===== src/rtl/uart_rx_if.sv =====
// ============================================================================
// Module   : uart_rx_if
// Brief    : Serial line, frame configuration and received-byte status bundle.
// Revision : 1.0 - initial release
// ============================================================================
`default_nettype none

interface uart_rx_if;
   logic       data_i;
   logic       parity_en_i;
   logic       parity_sel_i;
   logic       stop_sel_i;
   logic [7:0] data_o;
   logic       valid_o;
   logic       parity_err_o;
   logic       frame_err_o;
   logic       busy_o;

   modport slave (
      input  data_i, parity_en_i, parity_sel_i, stop_sel_i,
      output data_o, valid_o, parity_err_o, frame_err_o, busy_o
   );

   modport master (
      output data_i, parity_en_i, parity_sel_i, stop_sel_i,
      input  data_o, valid_o, parity_err_o, frame_err_o, busy_o
   );
endinterface

`default_nettype wire


===== src/rtl/uart_rx.sv =====
// ============================================================================
// Module   : uart_rx
// Brief    : 8N/8E/8O UART receiver, mid-bit sampling, 1 or 2 stop bits.
//            Define UART_RX_MAJORITY_EN for 2-of-3 majority bit sampling.
// Revision : 1.0 - initial release
// ============================================================================
`default_nettype none

module uart_rx #(
   parameter int p_clk_speed_hz = 50_000_000,
   parameter int p_baud_rate    = 9_600
) (
   input logic      clk_i,
   input logic      rst_i,
   uart_rx_if.slave bus
);

   localparam int c_cycles = p_clk_speed_hz / p_baud_rate;
   localparam int c_half   = c_cycles / 2;
   localparam int c_cnt_w  = $clog2(c_cycles) + 1;

   localparam logic [c_cnt_w-1:0] c_full_tgt = c_cnt_w'(c_cycles - 1);
   localparam logic [c_cnt_w-1:0] c_cnt_one  = c_cnt_w'(1);
`ifdef UART_RX_MAJORITY_EN
   localparam logic [c_cnt_w-1:0] c_start_tgt = c_cnt_w'(c_half);
`else
   localparam logic [c_cnt_w-1:0] c_start_tgt = c_cnt_w'(c_half - 1);
`endif

   typedef enum logic [2:0] {
      S_IDLE   = 3'd0,
      S_START  = 3'd1,
      S_DATA   = 3'd2,
      S_PARITY = 3'd3,
      S_STOP   = 3'd4
   } state_t;

   state_t               r_state;
   state_t               w_next;
   logic [1:0]           r_sync;
   logic                 r_rxs_d;
   logic [c_cnt_w-1:0]   r_cnt;
   logic [2:0]           r_bit_idx;
   logic                 r_stop_idx;
   logic [7:0]           r_shift;
   logic                 r_par_en;
   logic                 r_par_sel;
   logic                 r_stop2;
   logic                 r_perr_p;
   logic                 r_ferr_p;
   logic [7:0]           r_data;
   logic                 r_valid;
   logic                 r_perr;
   logic                 r_ferr;
   logic                 w_rxs;
   logic                 w_bit;
   logic                 w_tick;
   logic                 w_done;
   logic                 w_par_exp;

   assign w_rxs     = r_sync[1];
   assign w_par_exp = r_par_sel ? ^r_shift : ~^r_shift;

`ifdef UART_RX_MAJORITY_EN
   // Decision is taken one cycle after the nominal point, so the three
   // samples straddle it: rxs(t-2), rxs(t-1), rxs(t).
   logic r_rxs_d2;
   always_ff @(posedge clk_i or posedge rst_i) begin
      if (rst_i) r_rxs_d2 <= 1'b1;
      else       r_rxs_d2 <= r_rxs_d;
   end
   assign w_bit = (w_rxs & r_rxs_d) | (w_rxs & r_rxs_d2) | (r_rxs_d & r_rxs_d2);
`else
   assign w_bit = w_rxs;
`endif

   always_comb begin
      w_next = r_state;
      w_tick = 1'b0;
      w_done = 1'b0;
      unique case (r_state)
         S_IDLE: begin
            if (r_rxs_d && !w_rxs) w_next = S_START;
         end
         S_START: begin
            if (r_cnt == c_start_tgt) begin
               w_tick = 1'b1;
               w_next = w_bit ? S_IDLE : S_DATA;
            end
         end
         S_DATA: begin
            if (r_cnt == c_full_tgt) begin
               w_tick = 1'b1;
               if (r_bit_idx == 3'd7) w_next = r_par_en ? S_PARITY : S_STOP;
            end
         end
         S_PARITY: begin
            if (r_cnt == c_full_tgt) begin
               w_tick = 1'b1;
               w_next = S_STOP;
            end
         end
         S_STOP: begin
            if (r_cnt == c_full_tgt) begin
               w_tick = 1'b1;
               if (!r_stop2 || r_stop_idx) begin
                  w_next = S_IDLE;
                  w_done = 1'b1;
               end
            end
         end
         default: w_next = S_IDLE;
      endcase
   end

   always_ff @(posedge clk_i or posedge rst_i) begin
      if (rst_i) begin
         r_state    <= S_IDLE;
         r_sync     <= 2'b11;
         r_rxs_d    <= 1'b1;
         r_cnt      <= '0;
         r_bit_idx  <= 3'd0;
         r_stop_idx <= 1'b0;
         r_shift    <= 8'h00;
         r_par_en   <= 1'b0;
         r_par_sel  <= 1'b0;
         r_stop2    <= 1'b0;
         r_perr_p   <= 1'b0;
         r_ferr_p   <= 1'b0;
         r_data     <= 8'h00;
         r_valid    <= 1'b0;
         r_perr     <= 1'b0;
         r_ferr     <= 1'b0;
      end else begin
         r_sync  <= {r_sync[0], bus.data_i};
         r_rxs_d <= w_rxs;
         r_state <= w_next;
         r_valid <= w_done;

         if (r_state == S_IDLE || w_tick) r_cnt <= '0;
         else                             r_cnt <= r_cnt + c_cnt_one;

         case (r_state)
            S_START: begin
               // Frame format is frozen here so pin changes mid-frame are ignored.
               if (w_tick && !w_bit) begin
                  r_bit_idx  <= 3'd0;
                  r_stop_idx <= 1'b0;
                  r_perr_p   <= 1'b0;
                  r_ferr_p   <= 1'b0;
                  r_par_en   <= bus.parity_en_i;
                  r_par_sel  <= bus.parity_sel_i;
                  r_stop2    <= bus.stop_sel_i;
               end
            end
            S_DATA: begin
               if (w_tick) begin
                  r_shift   <= {w_bit, r_shift[7:1]};
                  r_bit_idx <= r_bit_idx + 3'd1;
               end
            end
            S_PARITY: begin
               if (w_tick && (w_bit != w_par_exp)) r_perr_p <= 1'b1;
            end
            S_STOP: begin
               if (w_tick) begin
                  r_stop_idx <= 1'b1;
                  if (!w_bit) r_ferr_p <= 1'b1;
               end
            end
            default: ;
         endcase

         if (w_done) begin
            r_data <= r_shift;
            r_perr <= r_perr_p;
            r_ferr <= r_ferr_p | ~w_bit;
         end
      end
   end

   assign bus.data_o       = r_data;
   assign bus.valid_o      = r_valid;
   assign bus.parity_err_o = r_perr;
   assign bus.frame_err_o  = r_ferr;
   assign bus.busy_o       = (r_state != S_IDLE);

endmodule

`default_nettype wire


===== src/flat_wrapper.sv =====
// flat-port wrapper written by rule: the top's interface ports become plain ports
module uart_rx_flat 
#(
   parameter int p_clk_speed_hz = 50_000_000,
   parameter int p_baud_rate    = 9_600
)
  (clk_i, rst_i, bus_data_i, bus_parity_en_i, bus_parity_sel_i, bus_stop_sel_i, bus_data_o, bus_valid_o, bus_parity_err_o, bus_frame_err_o, bus_busy_o);
  uart_rx_if bus_i ();
  input logic clk_i;
  input logic rst_i;
  input wire logic [$bits(bus_i.data_i)-1:0] bus_data_i;
  input wire logic [$bits(bus_i.parity_en_i)-1:0] bus_parity_en_i;
  input wire logic [$bits(bus_i.parity_sel_i)-1:0] bus_parity_sel_i;
  input wire logic [$bits(bus_i.stop_sel_i)-1:0] bus_stop_sel_i;
  output wire logic [$bits(bus_i.data_o)-1:0] bus_data_o;
  output wire logic [$bits(bus_i.valid_o)-1:0] bus_valid_o;
  output wire logic [$bits(bus_i.parity_err_o)-1:0] bus_parity_err_o;
  output wire logic [$bits(bus_i.frame_err_o)-1:0] bus_frame_err_o;
  output wire logic [$bits(bus_i.busy_o)-1:0] bus_busy_o;
  assign bus_i.data_i = bus_data_i;
  assign bus_i.parity_en_i = bus_parity_en_i;
  assign bus_i.parity_sel_i = bus_parity_sel_i;
  assign bus_i.stop_sel_i = bus_stop_sel_i;
  assign bus_data_o = bus_i.data_o;
  assign bus_valid_o = bus_i.valid_o;
  assign bus_parity_err_o = bus_i.parity_err_o;
  assign bus_frame_err_o = bus_i.frame_err_o;
  assign bus_busy_o = bus_i.busy_o;
  uart_rx #(.p_clk_speed_hz(p_clk_speed_hz), .p_baud_rate(p_baud_rate)) u_core (.clk_i(clk_i), .rst_i(rst_i), .bus(bus_i));
endmodule

===== config.mk =====
export PLATFORM = asap7
export DESIGN_NAME = uart_rx_flat
export DESIGN_NICKNAME = d
export VERILOG_FILES = /design/src/rtl/uart_rx_if.sv /design/src/rtl/uart_rx.sv /design/src/flat_wrapper.sv
export SDC_FILE = /design/constraint.sdc
export NUM_CORES = 1
export LEC_CHECK = 0
export BUFFER_PORTS_ARGS = -buffer_cell BUFx4_ASAP7_75t_R
export CORE_UTILIZATION = 45
export CORNER = TC
export CTS_BUF_LIST = BUFx8_ASAP7_75t_R BUFx16f_ASAP7_75t_R
export CTS_CLUSTER_DIAMETER = 25
export DETAILED_ROUTE_END_ITERATION = 16
export HOLD_SLACK_MARGIN = 15.0
export SYNTH_ARGS = -nofsm -noshare
export SYNTH_HDL_FRONTEND = slang
export SYNTH_SLANG_ARGS = --single-unit

===== constraint.sdc =====
# times in ps, capacitances in fF
create_clock -name clk_i -period 460 [get_ports clk_i]
set_input_delay 92 -clock clk_i [delete_from_list [all_inputs] [get_ports clk_i]]
set_output_delay 92 -clock clk_i [all_outputs]
set_load 0.5 [all_outputs]

==> results of run 1 <==
stage by stage:
stage	total power, uW	setup slack (ps)	util [%]	hold slack (ps)	std cells
6_report	269.1	85.17	55.28	47.08	372
5_1_grt	279.7	78.93	55.28	48.53	372
4_1_cts	270.7	86.87	55.28	47.73	372
3_5_place_dp	187.3	90.05	53.81	47.87	364
3_3_place_gp	187.3	92.97	53.81	47.26	364
2_1_floorplan	176.5	106.3	-	46.63	290
registers in the layout, indices dropped and copies added, names as in the netlist, 2 cells and up:
register           count
u_core.bus.data_o      8
u_core.r_bit_idx       3
u_core.r_shift         8
u_core.r_cnt          14
u_core.r_state         3
u_core.r_sync          2
power by group:
| group | leakage [uW] | internal [uW] | total [uW] | switching, uW |
|---|---|---|---|---|
| clock | 0.00148 | 45.2 | 83.5 | 38.3 |
| sequential | 0.00702 | 88.5 | 102 | 13.3 |
| combinational | 0.0224 | 36.4 | 83.8 | 47.3 |
| total | 0.0309 | 170 | 269 | 99.0 |
cells by family after synthesis:
| logic type | synth area share [%] |
|---|---|
| simple gates | 25.69 |
| other cells | 0.1204 |
| buf+inv | 5.660 |
| xor+xnor | 5.741 |
| flops | 50.10 |
| compound gates | 12.69 |
area by class of cell:
cell class	count	area [sq um]	share of cell area, %
sequential	48	18.20	42.75
multi-input combinational	154	16.02	37.65
tie	48	2.100	4.933
tap	64	1.866	4.385
timing repair buffer	18	1.823	4.282
inverter	32	1.414	3.323
clock buffer	6	1.050	2.467
clock inverter	2	0.08748	0.2055
routing by layer:
metal  GRT usage [%]  vias to the layer above  routed length (um)
M4             2.114                       13                  37
M7                 0                        -                   0
M5             1.543                        0                  10
M1                 -                      886                   -
M6                 0                        0                   0
M3             11.77                       75                 281
M2             15.79                     1309                 271
final timing paths:
path	startpoint	slack, ps	end
max reg2reg	u_core.r_cnt[3]	85	u_core.r_cnt[13]
max	u_core.r_cnt[3]	85	u_core.r_cnt[13]
min reg2reg	u_core.r_sync[0]	47	u_core.r_sync[1]
max in group asynchronous	rst_i	298	u_core.bus.valid_o
min	u_core.r_sync[0]	47	u_core.r_sync[1]
min in group asynchronous	rst_i	68	u_core.bus.data_o[1]
worst max-delay path: stages, from the launching register on:
cell         delay [ps]
DFFASRHQNx1          84
OR5x1                66
OR3x1                47
OR4x1                57
OR4x1                48
XOR2x2               37
AND2x4               18
cells in the mapped netlist (all sizes together):
| cell type | number | share of area (%) |
|---|---|---|
| INV | 32 | 3.9 |
| AND3 | 19 | 4.6 |
| NOR2 | 5 | 1.2 |
| OA211 | 1 | 0.32 |
| XOR2 | 3 | 1.3 |
| AOI221 | 1 | 0.56 |
| AND2 | 15 | 3.8 |
| BUF | 8 | 1.8 |
| DFFASRHQN | 48 | 50 |
| OR5 | 2 | 0.64 |
| AO21 | 7 | 1.7 |
| NAND3 | 2 | 0.88 |
| TIEHI | 1 | 0.12 |
| OA21 | 15 | 4.2 |
| AO22 | 1 | 0.36 |
| NAND2 | 24 | 5.8 |
| AOI21 | 11 | 3.5 |
| OR3 | 9 | 2.2 |
| OA22 | 1 | 0.40 |
| AND5 | 2 | 0.64 |
| NOR3 | 2 | 0.88 |
| AND4 | 5 | 1.4 |
| XNOR2 | 10 | 4.4 |
| OR2 | 5 | 1.2 |
| OAI21 | 5 | 1.6 |
| OR4 | 9 | 2.5 |
==> flow_summary.ini, run 1 <==
[status]
status = finished, final reports clean

[pwr]
power_per_cell_area_nw_per_um2 = 6324
peakVddDrop_uv = 2061
p_leak_uw = 0.03092

[synthesis]
synth_cell_types = 28
ys_seq_area_share_pct = 50.10
synth-seq-cells = 48
synth_area_sq_um = 36.32
ys_warn_count = 1
synth_cells = 243
avgSynthCellArea_sq_um = 0.1495

[clock_network]
cts_max_path_buffers = 2
cts-resized-gates = 0
cts_made_buffers = 5
cts_tree = done
post-cts-setup-buffers = 0
htreeDepth = 2
clkTransAtPathRegs_ps = 17
cts_hold_buf = 0
insertion_delay_ps = 49
cts_num_sinks = 48
root_buffer = BUFx8

[cells_and_area]
num-fill-cells = 434
nets = 313
diodes = 0
drive_gt1_share_pct = 24.35
design_area_sq_um = 42.56
most-common-layout-cells = DFFASRHQNx1, TIEHIx1, INVx1, NAND2x1, AND3x1
synthToLayoutAreaGrowth_pct = 17.18

[sta]
hold_viol = 0
fin_crit_ps = 374.8
fin_setup_tns_ps = 0
skew_ps = 3.052
fmaxAchievable_mhz = 2668
tightest_slew_ps = 98.41
setup_viol = 0
slew_violations = 0
rsz0062_at_grt = no
timing.final.crit_share_pct = 81.48
slew_headroom_pct = 69.25

[worst_setup_path]
start_kind = flop
cp.arrival_ps = 406
crit_required_ps = 492
cp-end-kind = flop
r2r_cells = 6
cp_max_fo = 7
critical_path_class = reg2reg

[global_route]
grt.overflow.total = 0
grt.total_usage_pct = 6.344
grt_pass1_vias = 2045
grt_max_degree = 31
grt_pass1_wl_um = 986

[floorplan]
io_pins = 18
initial_utilization_pct = 47.18
dieArea_sq_um = 120.6
die_w_um = 10.98
core_sq_um = 76.98
rows = 32
die_h_um = 10.98

[drt]
drc = 0
first_pass_iters = 2
initialDrtViolationCount = 41
ant_nets = 0
wl_um = 602
wire_per_inst_um = 1.618
viasPerCell = 6.137
num_vias = 2283

[placed_design]
dpl_cell_area_sq_um = 41.42
io_buffers = 17
place.gp.congestion = 0.5063
hpwl_um = 434.1

[job]
cap_violations = 0

[min_path]
hp-class = reg2reg
min_path_cells = 1
No activity file was read; power rests on OpenSTA's default activity.
==> run 2, diff against run 1 <==
--- a/config.mk
+++ b/config.mk
@@ -12,6 +12,7 @@
 export CTS_CLUSTER_DIAMETER = 25
 export DETAILED_ROUTE_END_ITERATION = 16
 export HOLD_SLACK_MARGIN = 15.0
+export PLACE_DENSITY = 0.67
 export SYNTH_ARGS = -nofsm -noshare
 export SYNTH_HDL_FRONTEND = slang
 export SYNTH_SLANG_ARGS = --single-unit
==> constraint.sdc (replaced) <==
# times in ps, capacitances in fF
create_clock -name clk_i -period 340 [get_ports clk_i]
set_input_delay 68 -clock clk_i [delete_from_list [all_inputs] [get_ports clk_i]]
set_output_delay 68 -clock clk_i [all_outputs]
set_load 0.5 [all_outputs]
==> run 2 against run 1 <==
  * Sequential power increased by 32%
  * Die area unchanged
  * First-iteration DRC count increased by 83%
  * Highest routed layer unchanged
  * Critical endpoint unchanged
  * Cell count increased by 1.9%
  * Clock-buffer cell count increased by 1
  * Worst hold slack got worse by 21 ps
  * Global-route usage decreased by 0.10 points
  * Sequential cell count unchanged
  * Clock skew increased by 0.090 ps
  * Largest power group unchanged
  * Combinational power increased by 42%
  * Routed wire length decreased by 2.3%
==> flow_summary.ini, run 2 (synthesized netlist as in run 1, its figures left out) <==
[floorplan]
initial_utilization_pct = 47.18
dieArea_sq_um = 120.6
core_sq_um = 76.98
die_h_um = 10.98
io_pins = 18
die_w_um = 10.98
rows = 32

[drt]
drt-m2-wl_um = 249
dr_wl_m4_um = 43
m3_length_um = 284
ant_nets = 0
wire_per_inst_um = 1.551
viasPerCell = 6.150
num_vias = 2331
wl_um = 588
drc = 0
initialDrtViolationCount = 75
first_pass_iters = 2

[clock_network]
post-cts-setup-buffers = 0
cts_num_sinks = 48
cts_hold_buf = 0
cts-resized-gates = 0
clkTransAtPathRegs_ps = 17
cts_max_path_buffers = 2
cts_tree = done
htreeDepth = 2
insertion_delay_ps = 49
root_buffer = BUFx8
cts_made_buffers = 5

[cells_and_area]
nets = 321
synthToLayoutAreaGrowth_pct = 19.51
drive_gt1_share_pct = 26.67
diodes = 0
stdcell_count = 379
top_register = u_core.r_cnt
most-common-layout-cells = DFFASRHQNx1, TIEHIx1, INVx1, NAND2x1, AND3x1
largest_register_ffs = 14

[sta]
fin_crit_ps = 328.1
timing.final.crit_share_pct = 96.51
rsz0062_at_grt = no
fmaxAchievable_mhz = 3048
tightest_slew_ps = 132.1
skew_ps = 3.142
whs_ps = 26.45
setup_viol = 0
slew_violations = 0
hold_viol = 0
slew_headroom_pct = 58.72

[worst_setup_path]
cp-end-kind = flop
cpMaxStageDelayCell = DFFASRHQNx1
path_delay_family = simple AND/OR/NAND/NOR gates
slowest_delay_ps = 74
crit_required_ps = 373
cp_common_cell = OR4x1
cp_max_fo = 5
critical_path_class = reg2reg
cp.arrival_ps = 361
start_kind = flop
critical_path_buf_inv_count = 0
cp_cell_sequence = OR5x1 -> OR3x1 -> OR4x1 -> OR4x1 -> XOR2x2 -> AND2x4

[min_path]
hp-class = in2reg

[job]
cap_violations = 0

[global_route]
grt_pass1_wl_um = 999
grt.total_usage_pct = 6.244
grt.overflow.total = 0
grt_max_degree = 29
grt_pass1_vias = 2189

[pwr]
peakVddDrop_uv = 2683
power_per_cell_area_nw_per_um2 = 8640
p_leak_uw = 0.03276

[placed_design]
hpwl_um = 442.8
io_buffers = 17
placed_cells = 372
place.gp.congestion = 0.5172

[status]
status = finished, final reports clean
-- run 2: layout make-up --
class / count / area (sq um)
fill: 447 / 33.58
sequential: 48 / 18.20
multi-input combinational: 154 / 16.02
timing repair buffer: 26 / 2.581
tie: 48 / 2.100
tap: 64 / 1.866
inverter: 32 / 1.414
clock buffer: 7 / 1.225
-- run 2: worst reg2reg max path: stages, from the launching register on --
cell         delay (ps)
DFFASRHQNx1          74
OR5x1                56
OR3x1                33
OR4x1                49
OR4x1                46
XOR2x2               37
AND2x4               18
-- run 2: final timing paths --
kind / startpoint / endpoint / slack, ps / depth (start not counted)
worst max-delay path: u_core.r_cnt[0] / u_core.r_cnt[13] / 12 / 6
worst min-delay path: bus_data_i / u_core.r_sync[0] / 26 / 1
worst max register to register: u_core.r_cnt[0] / u_core.r_cnt[13] / 12 / 6
worst min register to register: u_core.r_sync[0] / u_core.r_sync[1] / 48 / 1
max in group asynchronous: rst_i / u_core.r_cnt[1] / 208 / 3
min in group asynchronous: rst_i / u_core.bus.data_o[1] / 53 / 2
-- run 2: power breakdown --
part / internal, uW / switching [uW] / total, uW / leakage, uW
clock network: 69.8 / 51.0 / 121 / 0.00167
logic: 52.3 / 66.7 / 119 / 0.0241
registers: 120 / 15.5 / 135 / 0.00702
total: 242 / 133 / 375 / 0.0328
-- run 2: layer usage --
metal  GRT usage [%]  up-vias  share of wire (%)
M5             1.509        0                1.9
M3             12.40      100                 48
M2             14.70     1315                 42
M7                 0        -                  0
M4             1.916       15                7.3
M6                 0        0                  0
M1                 -      901                  -
-- run 2: stage by stage --
step	TNS (ps)	area, sq um	power (uW)	util (%)	worst slack (ps)
2_1_floorplan	-4.851	38.37	238.8	-	-4.851
3_3_place_gp	0	42.18	256.2	54.79	18.56
3_5_place_dp	0	42.18	257.0	54.79	14.88
4_1_cts	0	43.40	378.0	56.38	12.71
5_1_grt	0	43.40	389.8	56.38	3.617
6_report	0	43.40	375.0	56.38	11.86
